## config.mk

```make
export PLATFORM = ihp-sg13g2
export DESIGN_NAME = imm_decode_stage
export DESIGN_NICKNAME = d
export VERILOG_FILES = /design/src/rtl/imm_pkg.sv /design/src/rtl/imm_extract.sv /design/src/rtl/imm_decode_stage.sv
export SDC_FILE = /design/constraint.sdc
export NUM_CORES = 1
export LEC_CHECK = 0
export BUFFER_PORTS_ARGS = -buffer_cell sg13g2_buf_2
export CAP_MARGIN = 15
export CORE_MARGIN = 30
export CORE_UTILIZATION = 59
export CTS_CLUSTER_SIZE = 5
export DETAILED_ROUTE_END_ITERATION = 6
export MAX_ROUTING_LAYER = Metal4
export PLACE_DENSITY = 0.83
export SYNTH_ARGS = -nofsm -noshare
export SYNTH_HDL_FRONTEND = slang
export SYNTH_SLANG_ARGS = --single-unit
```

## constraint.sdc

```tcl
create_clock -name clk -period 3.5 [get_ports clk]
set_clock_uncertainty 0.05 [all_clocks]
set_input_delay 0.35 -clock clk [delete_from_list [all_inputs] [get_ports clk]]
set_output_delay 0.35 -clock clk [all_outputs]
set_load 0.05 [all_outputs]
```

## src/rtl/imm_pkg.sv

```systemverilog
// Shared types for the immediate decode stage: RV32I opcodes, the format
// enum and the decoded register-field bundle carried through the stage.
package imm_pkg;

    localparam logic [6:0] OP_R      = 7'b0110011;
    localparam logic [6:0] OP_IMM    = 7'b0010011;
    localparam logic [6:0] OP_LOAD   = 7'b0000011;
    localparam logic [6:0] OP_JALR   = 7'b1100111;
    localparam logic [6:0] OP_SYSTEM = 7'b1110011;
    localparam logic [6:0] OP_STORE  = 7'b0100011;
    localparam logic [6:0] OP_BRANCH = 7'b1100011;
    localparam logic [6:0] OP_LUI    = 7'b0110111;
    localparam logic [6:0] OP_AUIPC  = 7'b0010111;
    localparam logic [6:0] OP_JAL    = 7'b1101111;

    typedef enum logic [2:0] {
        FMT_R = 3'd0,
        FMT_I = 3'd1,
        FMT_S = 3'd2,
        FMT_B = 3'd3,
        FMT_U = 3'd4,
        FMT_J = 3'd5
    } fmt_e;

    // Register/opcode fields of one decoded instruction; imm/target are
    // XLEN-dependent and therefore live beside this struct in the stage.
    typedef struct packed {
        fmt_e       fmt;
        logic [6:0] opcode;
        logic [4:0] rd;
        logic [2:0] funct3;
        logic [4:0] rs1;
        logic [4:0] rs2;
        logic [6:0] funct7;
        logic       illegal;
    } fields_t;

    // Unknown opcodes map to FMT_R so their register fields pass through raw.
    function automatic fmt_e opcode_fmt(input logic [6:0] op);
        case (op)
            OP_IMM, OP_LOAD, OP_JALR, OP_SYSTEM: return FMT_I;
            OP_STORE:                            return FMT_S;
            OP_BRANCH:                           return FMT_B;
            OP_LUI, OP_AUIPC:                    return FMT_U;
            OP_JAL:                              return FMT_J;
            default:                             return FMT_R;
        endcase
    endfunction

    function automatic logic opcode_illegal(input logic [6:0] op);
        case (op)
            OP_R, OP_IMM, OP_LOAD, OP_JALR, OP_SYSTEM,
            OP_STORE, OP_BRANCH, OP_LUI, OP_AUIPC, OP_JAL: return 1'b0;
            default:                                       return 1'b1;
        endcase
    endfunction

endpackage

```

## src/rtl/imm_extract.sv

```systemverilog
// Combinational field splitter and immediate generator for one instruction.
// Produces the full decoded entry (fields, sign-extended imm, branch target).
module imm_extract
    import imm_pkg::*;
#(
    parameter int XLEN = 32
) (
    input  logic [31:0]     instr_i,
    input  logic [XLEN-1:0] pc_i,
    output fields_t         fields_o,
    output logic [XLEN-1:0] imm_o,
    output logic [XLEN-1:0] target_o
);

    fmt_e        fmt;
    logic [31:0] imm32;

    // Select fields and build the 32-bit immediate according to the format.
    always_comb begin
        fmt              = opcode_fmt(instr_i[6:0]);
        fields_o         = '0;
        imm32            = '0;
        fields_o.fmt     = fmt;
        fields_o.opcode  = instr_i[6:0];
        fields_o.illegal = opcode_illegal(instr_i[6:0]);
        case (fmt)
            FMT_R: begin
                fields_o.rd     = instr_i[11:7];
                fields_o.funct3 = instr_i[14:12];
                fields_o.rs1    = instr_i[19:15];
                fields_o.rs2    = instr_i[24:20];
                fields_o.funct7 = instr_i[31:25];
            end
            FMT_I: begin
                fields_o.rd     = instr_i[11:7];
                fields_o.funct3 = instr_i[14:12];
                fields_o.rs1    = instr_i[19:15];
                imm32 = {{20{instr_i[31]}}, instr_i[31:20]};
            end
            FMT_S: begin
                fields_o.funct3 = instr_i[14:12];
                fields_o.rs1    = instr_i[19:15];
                fields_o.rs2    = instr_i[24:20];
                imm32 = {{20{instr_i[31]}}, instr_i[31:25], instr_i[11:7]};
            end
            FMT_B: begin
                fields_o.funct3 = instr_i[14:12];
                fields_o.rs1    = instr_i[19:15];
                fields_o.rs2    = instr_i[24:20];
                imm32 = {{19{instr_i[31]}}, instr_i[31], instr_i[7],
                         instr_i[30:25], instr_i[11:8], 1'b0};
            end
            FMT_U: begin
                fields_o.rd = instr_i[11:7];
                imm32 = {instr_i[31:12], 12'b0};
            end
            FMT_J: begin
                fields_o.rd = instr_i[11:7];
                imm32 = {{11{instr_i[31]}}, instr_i[31], instr_i[19:12],
                         instr_i[20], instr_i[30:21], 1'b0};
            end
            default: ;
        endcase
    end

    // Every immediate is already sign-correct at 32 bits; widen by sign.
    assign imm_o    = XLEN'($signed(imm32));
    // Only branches and jumps get a precomputed pc-relative target.
    assign target_o = (fmt == FMT_B || fmt == FMT_J) ? (pc_i + imm_o) : '0;

endmodule

```

## src/rtl/imm_decode_stage.sv

```systemverilog
// Registered decode stage: extracts fields at the input, then holds decoded
// entries in a main register plus an optional skid register.
// Handshake: a side transfers on a rising edge where valid && ready are both
// high; a producer holds valid and data until that edge, and the stage holds
// out_* stable while out_valid && !out_ready.
module imm_decode_stage
    import imm_pkg::*;
#(
    parameter int XLEN    = 32,
    parameter bit SKID_EN = 1'b1
) (
    input  logic            clk,
    input  logic            rst,
    input  logic            flush,
    input  logic            in_valid,
    output logic            in_ready,
    input  logic [31:0]     in_instr,
    input  logic [XLEN-1:0] in_pc,
    output logic            out_valid,
    input  logic            out_ready,
    output fmt_e            out_fmt,
    output logic [6:0]      out_opcode,
    output logic [4:0]      out_rd,
    output logic [2:0]      out_funct3,
    output logic [4:0]      out_rs1,
    output logic [4:0]      out_rs2,
    output logic [6:0]      out_funct7,
    output logic [XLEN-1:0] out_imm,
    output logic [XLEN-1:0] out_target,
    output logic            out_illegal
);

    typedef struct packed {
        logic            valid;
        fields_t         f;
        logic [XLEN-1:0] imm;
        logic [XLEN-1:0] target;
    } entry_t;

    fields_t         in_fields;
    logic [XLEN-1:0] in_imm;
    logic [XLEN-1:0] in_target;
    entry_t          in_entry;
    entry_t          main_q, main_d;
    entry_t          skid_q, skid_d;
    logic            push;
    logic            pop;

    imm_extract #(.XLEN(XLEN)) u_extract (
        .instr_i  (in_instr),
        .pc_i     (in_pc),
        .fields_o (in_fields),
        .imm_o    (in_imm),
        .target_o (in_target)
    );

    assign in_entry = '{valid: 1'b1, f: in_fields, imm: in_imm, target: in_target};

    // With a skid slot, acceptance depends only on registered state; without
    // one, the single register can refill in the cycle it drains.
    assign in_ready = !rst && (SKID_EN ? !skid_q.valid : (!main_q.valid || out_ready));
    assign push     = in_valid && in_ready;
    assign pop      = main_q.valid && out_ready;

    // Next-state for the two-entry FIFO; the skid only fills when main stalls.
    always_comb begin
        main_d = main_q;
        skid_d = skid_q;
        if (flush) begin
            main_d.valid = 1'b0;
            skid_d.valid = 1'b0;
        end else if (pop) begin
            if (skid_q.valid) begin
                main_d       = skid_q;
                skid_d.valid = 1'b0;
            end else if (push) begin
                main_d = in_entry;
            end else begin
                main_d.valid = 1'b0;
            end
        end else if (push) begin
            if (!main_q.valid) begin
                main_d = in_entry;
            end else begin
                skid_d = in_entry;
            end
        end
    end

    // Entry registers; reset zeroes every held field, not just the valids.
    always_ff @(posedge clk) begin
        if (rst) begin
            main_q <= '0;
            skid_q <= '0;
        end else begin
            main_q <= main_d;
            skid_q <= skid_d;
        end
    end

    assign out_valid   = main_q.valid;
    assign out_fmt     = main_q.f.fmt;
    assign out_opcode  = main_q.f.opcode;
    assign out_rd      = main_q.f.rd;
    assign out_funct3  = main_q.f.funct3;
    assign out_rs1     = main_q.f.rs1;
    assign out_rs2     = main_q.f.rs2;
    assign out_funct7  = main_q.f.funct7;
    assign out_imm     = main_q.imm;
    assign out_target  = main_q.target;
    assign out_illegal = main_q.f.illegal;

endmodule

```

Word-level counts from Yosys, hierarchy flattened
Cells that the tools add are included.
- add/sub/neg operators: 1
- equality and inequality tests: 16
- muxes and demuxes: 14
- bitwise operators: 2
- reduce and logical (&&, ||, !) cells: 20
- operators by type and width (kind ; count):
    101-bit two-way mux ; 3
    100-bit two-way mux ; 2
    32-bit case mux with 5 select lines ; 1
    32-bit adder ; 1
    32-bit two-way mux ; 1
    7-bit == test, second input constant ; 4
    7-bit by 6-bit == test with 1-bit output, second input constant ; 3
    3-bit case mux with 5 select lines ; 1
    7-bit by 5-bit == test with 1-bit output, second input constant ; 2
    4-bit OR reduction ; 3
    5-bit two-way mux ; 2
    10-bit OR reduction ; 1
    8-bit two-way mux ; 1
    4-bit AND reduction ; 2
    7-bit by 2-bit == test with 1-bit output, second input constant ; 1
    7-bit two-way mux ; 1
    3-bit by 2-bit == test with 1-bit output, second input constant ; 2
    3-bit == test, second input constant ; 2
    3-bit OR reduction ; 2
    2-bit nonzero test ; 2
    2-bit OR reduction ; 2
    3-bit by 1-bit == test with 1-bit output, second input constant ; 1
    1-bit logical AND ; 3
    3-bit zero test ; 1
    other kinds (6) ; 9
- bits in registers: 202
- bits of input ports: 69
- output and inout bits: 102
- word-level logic and storage cells: 75

Logic depth before layout (Yosys ltp)
- depth after elaboration: 10
- depth in mapped cells: 22
- gate-level depth less buffers: 16

Cells and area by module
From an unflattened synthesis, not the netlist that was laid out.
- cells, all modules: 1528
- area, all modules: 24083.8 um2
- by module, submodules not included (module ; times used ; cells each ; area an instance (um2) ; seq. area each (um2)):
    imm_decode_stage ; 1 ; 1000 ; 19174.5 ; 9895.7
    imm_extract ; 1 ; 528 ; 4909.3 ; 0.0

Worst setup path after synthesis
Ideal clock, no wire load.
- path type: input to register
- from: input in_instr[4]
- to: register main_q, in the netlist out_target[31]
- setup time: 0.124 ns
- data arrival time: 2.675 ns
- data required time: 3.326 ns
- path slack: 0.651 ns
- stages on the path: 21
- buffers on the path: 5
- path through: buf_8 > nand3b_1 > buf_2 > nor3_2 > buf_4 > or2_1 > buf_4 > nand4_1 > a21o_1 > a221oi_1 > nand4_1 > o21ai_1 > o21ai_1 > nand3b_1 > buf_4 > a22oi_1 > nor4_2 > nor3_1 > o21ai_1 > mux2_1 > a21oi_1
- longest elaborated chain between the ends: 10
- elaborated cells between the ends (all ways): 26
- ends and longest elaborated chain (element ; line ; source):
    from (decl) ; imm_decode_stage.sv:17 ; input logic [31:0] in_instr,
    7-bit by 5-bit == test with 1-bit output (tied with other cells) ; imm_pkg.sv:40 ; case (op)
    4-bit OR reduction or 2-bit OR reduction (tied branches) ; imm_pkg.sv:40 ;
    3-bit case mux with 5 select lines (*) ; imm_pkg.sv:40 ;
    3-bit == test (tied with other cells) ; imm_extract.sv:26, imm_extract.sv:69 ;
    32-bit case mux with 5 select lines ; imm_extract.sv:26 ; case (fmt)
    32-bit adder ; imm_extract.sv:69 ; assign target_o = (fmt == FMT_B || fmt == FMT_J) ? (pc_i + imm_o) : '0;
    32-bit two-way mux (*) ; imm_extract.sv:69 ;
    100-bit two-way mux (on tied branches) ; imm_decode_stage.sv:82, imm_decode_stage.sv:76 ;
    101-bit two-way mux (on tied branches) ; imm_decode_stage.sv:81, imm_decode_stage.sv:73 ;
    101-bit two-way mux (*) ; imm_decode_stage.sv:72 ; end else if (pop) begin
    to (signal assigned) ; imm_decode_stage.sv:96 ; main_q <= main_d;
    to (decl) ; imm_decode_stage.sv:44 ; entry_t main_q, main_d;
Mark *: on every way between the ends. The rest lies on a longest branch, timed or not. The select of a mux whose other input is x is not followed.
A chain may end at the register's enable or synchronous reset.

Worst setup path after layout
Ends and elaborated chain as after synthesis.

==> flow_metrics.tcl <==
set metrics [dict create \
    status "finished, final reports clean" \
    gp_congestion 0.6734 \
    fin_ws_ns 0.3017 \
    drtIter0Drc 962 \
    path_max_fanout 8 \
    post_cts_resized 0 \
    max_slew.worst_pin.slew_ns 0.5994 \
    worst_path_max_delay_cell "nand3b_1" \
    first_pass_iters 5 \
    grt_overflow_total 0 \
    drive_above_1_share_pct 12.20 \
    required_ns 3.63 \
    drc_errors 0 \
    finalCoreUtilization_pct 74.13 \
    clk_pin_slew_ns 0.02 \
    mostFrequentLayoutCells "a21oi_1 (281), nor2_1 (235), nand2_1 (217)" \
    cts_made_buffers 50 \
    dp_hpwl_um 45770 \
    synth_comb_area_leader "simple AND/OR/NAND/NOR gates" \
    clockBufferDepth 3 \
    dp_slack_ns -0.03286 \
    avgSynthCellArea_sq_um 13.91 \
    fmax_mhz 312.7 \
    maxSlewHeadroom_pct 76.09 \
    cts_root_buffer "buf_8" \
    pin_count 171 \
    syn_to_final_growth_pct 24.43 \
    clk_latency_ns 0.32 \
    rsz0062_at_grt "false" \
    fillers 1743 \
    power_density_nw_per_um2 238.6 \
    hold_viol 0 \
    final-setup-viol-count 0 \
    port_buffers 170 \
    setup-tns-final_ns 0 \
    arrival_ns 3.33 \
    critPathTopFamily "simple AND/OR/NAND/NOR gates" \
    path_cells "buf_2, buf_2, nand3b_1, nor3_2, or2_1, buf_1, a21oi_2, xnor2_1, a221oi_1, nand4_1, o21ai_1, buf_2, o21ai_1, nand3b_1, a22oi_1, nor4_2, nor3_1, o21ai_1, mux2_1, a21oi_1" \
    end_kind "register" \
    rows 51 \
    grt_pass1_wl_um 86080 \
    multiInputGateArea_sq_um 10880 \
    antenna_found_initial 0 \
    cpPeakStageDelay_ns 0.27 \
    holdBufCountCts 0 \
    dieArea_sq_um 64660 \
    core_area_sq_um 37380 \
    synth_compound_area_share_pct 18.50 \
    start_kind "input port" \
    dieHeight_um 254.3 \
    cts_tree "built" \
    final_nets 2120 \
    viasPerCell 6.151 \
    ys_seq_area_share_pct 44.43 \
    vdd_drop_max_uv 7806 \
    report.final.slew_viol_count 0 \
    initial_core_util_pct 59.58 \
    synth_area_sq_um 22270 \
    path_class "input port to register" \
    antenna_cells 0 \
    numClockSinks 202 \
    drv_fanout 0 \
    drtAntennaViolNets 0 \
    fin_crit_ns 3.198 \
    grt_pass1_vias 12190 \
    synth_mux_area_share_pct 0.4073 \
    ff_latch_area_sq_um 9896 \
    fin_crit_sh_pct 91.38 \
    final_common_cell "a21oi_1" \
    power_leakage_uw 0.7677 \
    nWellTaps 0 \
    vias 12650 \
    yosys.area_share.simple_pct 26.69 \
    min-delay-path-class "input port to register" \
    die_x_um 254.3 \
    yosysWarnings 1 \
    synth.distinct_cells 37 \
    wl_per_cell_um 27.59 \
    crit_buf_inv 4 \
    synth_seq_cells 202 \
    gr-usage-all-layers_pct 15.63 \
    grt_max_degree 9 \
    drt-total-wl_um 56760 \
    synth_cells 1601 \
    synth_xor_area_share_pct 3.259 \
    cap_violations 0 \
    cts_max_level 3 \
]
-- synth_stat cells --
library cell	instances	share of area, %
or2_1	8	0.33
nor3_1	80	3.3
or4_1	1	0.065
nand3b_1	9	0.51
or3_1	5	0.29
xnor2_1	43	2.8
nor4_2	6	0.59
nor2_2	1	0.049
a21oi_2	2	0.13
inv_1	31	0.76
o21ai_1	105	4.3
nand2_2	3	0.15
nor2_1	235	7.7
nand2_1	217	7.1
and4_1	2	0.13
and2_1	22	0.90
and3_1	10	0.57
tiehi	1	0.033
a22oi_1	17	0.83
buf_4	8	0.52
nor4_1	11	0.54
buf_8	6	0.64
inv_2	1	0.033
nand4_1	6	0.29
buf_2	13	0.53
a21oi_1	281	11
nor2b_1	7	0.29
a221oi_1	11	0.72
dfrbpq_1	202	44
xor2_1	7	0.46
a21o_1	17	0.97
nor3_2	2	0.15
nand3_1	80	3.3
mux2_1	5	0.41
nand2b_1	15	0.61
buf_1	129	4.2
a21o_2	2	0.13
-- sequential cells by signal, summed over array words and instances (netlist names) --
register,count
out_funct7,7
out_target,32
out_rs1,5
out_fmt,3
out_valid,1
out_opcode,7
out_illegal,1
out_rd,5
skid_q,101
out_rs2,5
out_funct3,3
out_imm,32
-- final timing paths --
| check | endpoint | slack [ns] | cells after the start | from |
|---|---|---|---|---|
| setup / recovery | out_target[31] | 0.30 | 20 | in_instr[4] |
| hold / removal | skid_q[73] | 0.20 | 3 | in_instr[21] |
| setup reg to reg | out_rd[4] | 1.47 | 11 | out_valid |
| hold reg to reg | out_fmt[0] | 0.24 | 2 | out_fmt[0] |
-- where the power goes --
part	internal (uW)	switching [uW]
Clock	2180	865
Sequential	3170	10.1
Combinational	113	272
Total	5460	1150
-- cell families after synthesis --
kind of cell / Yosys count
muxes: 5
AOI/OAI and AO/OA: 435
buffers and inverters: 188
xor gates and xnor gates: 50
other: 1
DFF: 202
and+or+nand+nor: 720
-- per-stage QoR --
| step | instance area [sq um] | hold slack [ns] | instances | power, uW |
|---|---|---|---|---|
| floorplan | 23730 | 0.2172 | 1802 | 3452 |
| finish | 27710 | 0.1965 | 2057 | 6612 |
| CTS | 27690 | 0.1723 | 2054 | 6606 |
| global placement | 25280 | 0.2313 | 1996 | 3564 |
| global route | 27710 | 0.1682 | 2057 | 6745 |
| detailed placement | 25280 | 0.2318 | 1996 | 3573 |
-- tightest hold or removal path, delay by kind of cell --
kind                   cells  cell delay, ns
AOI/OAI and AO/OA          1            0.05
buffers and inverters      1            0.08
and+or+nand+nor            1            0.04
-- layout make-up --
| class | count | area share [%] |
|---|---|---|
| Tie cell | 202 | 5.290 |
| Inverter | 32 | 0.6351 |
| Multi-Input combinational cell | 1210 | 39.26 |
| Timing Repair Buffer | 353 | 10.40 |
| Sequential cell | 202 | 35.71 |
| Clock buffer | 58 | 8.708 |
-- per-layer routing --
layer	vias up	wire, um	track usage, %
Metal1	6290	-	-
Metal2	5807	28750	28.71
Metal3	555	24150	16.81
Metal4	0	3864	1.054
Metal5	-	0	-
-- what timing repair did --
action / in CTS / in global routing
hold endpoints to repair: 0 / 0
setup buffers: 0 / 3
endpoints found under the setup margin: 0 / 2
Power figures use the tool's default switching activity.
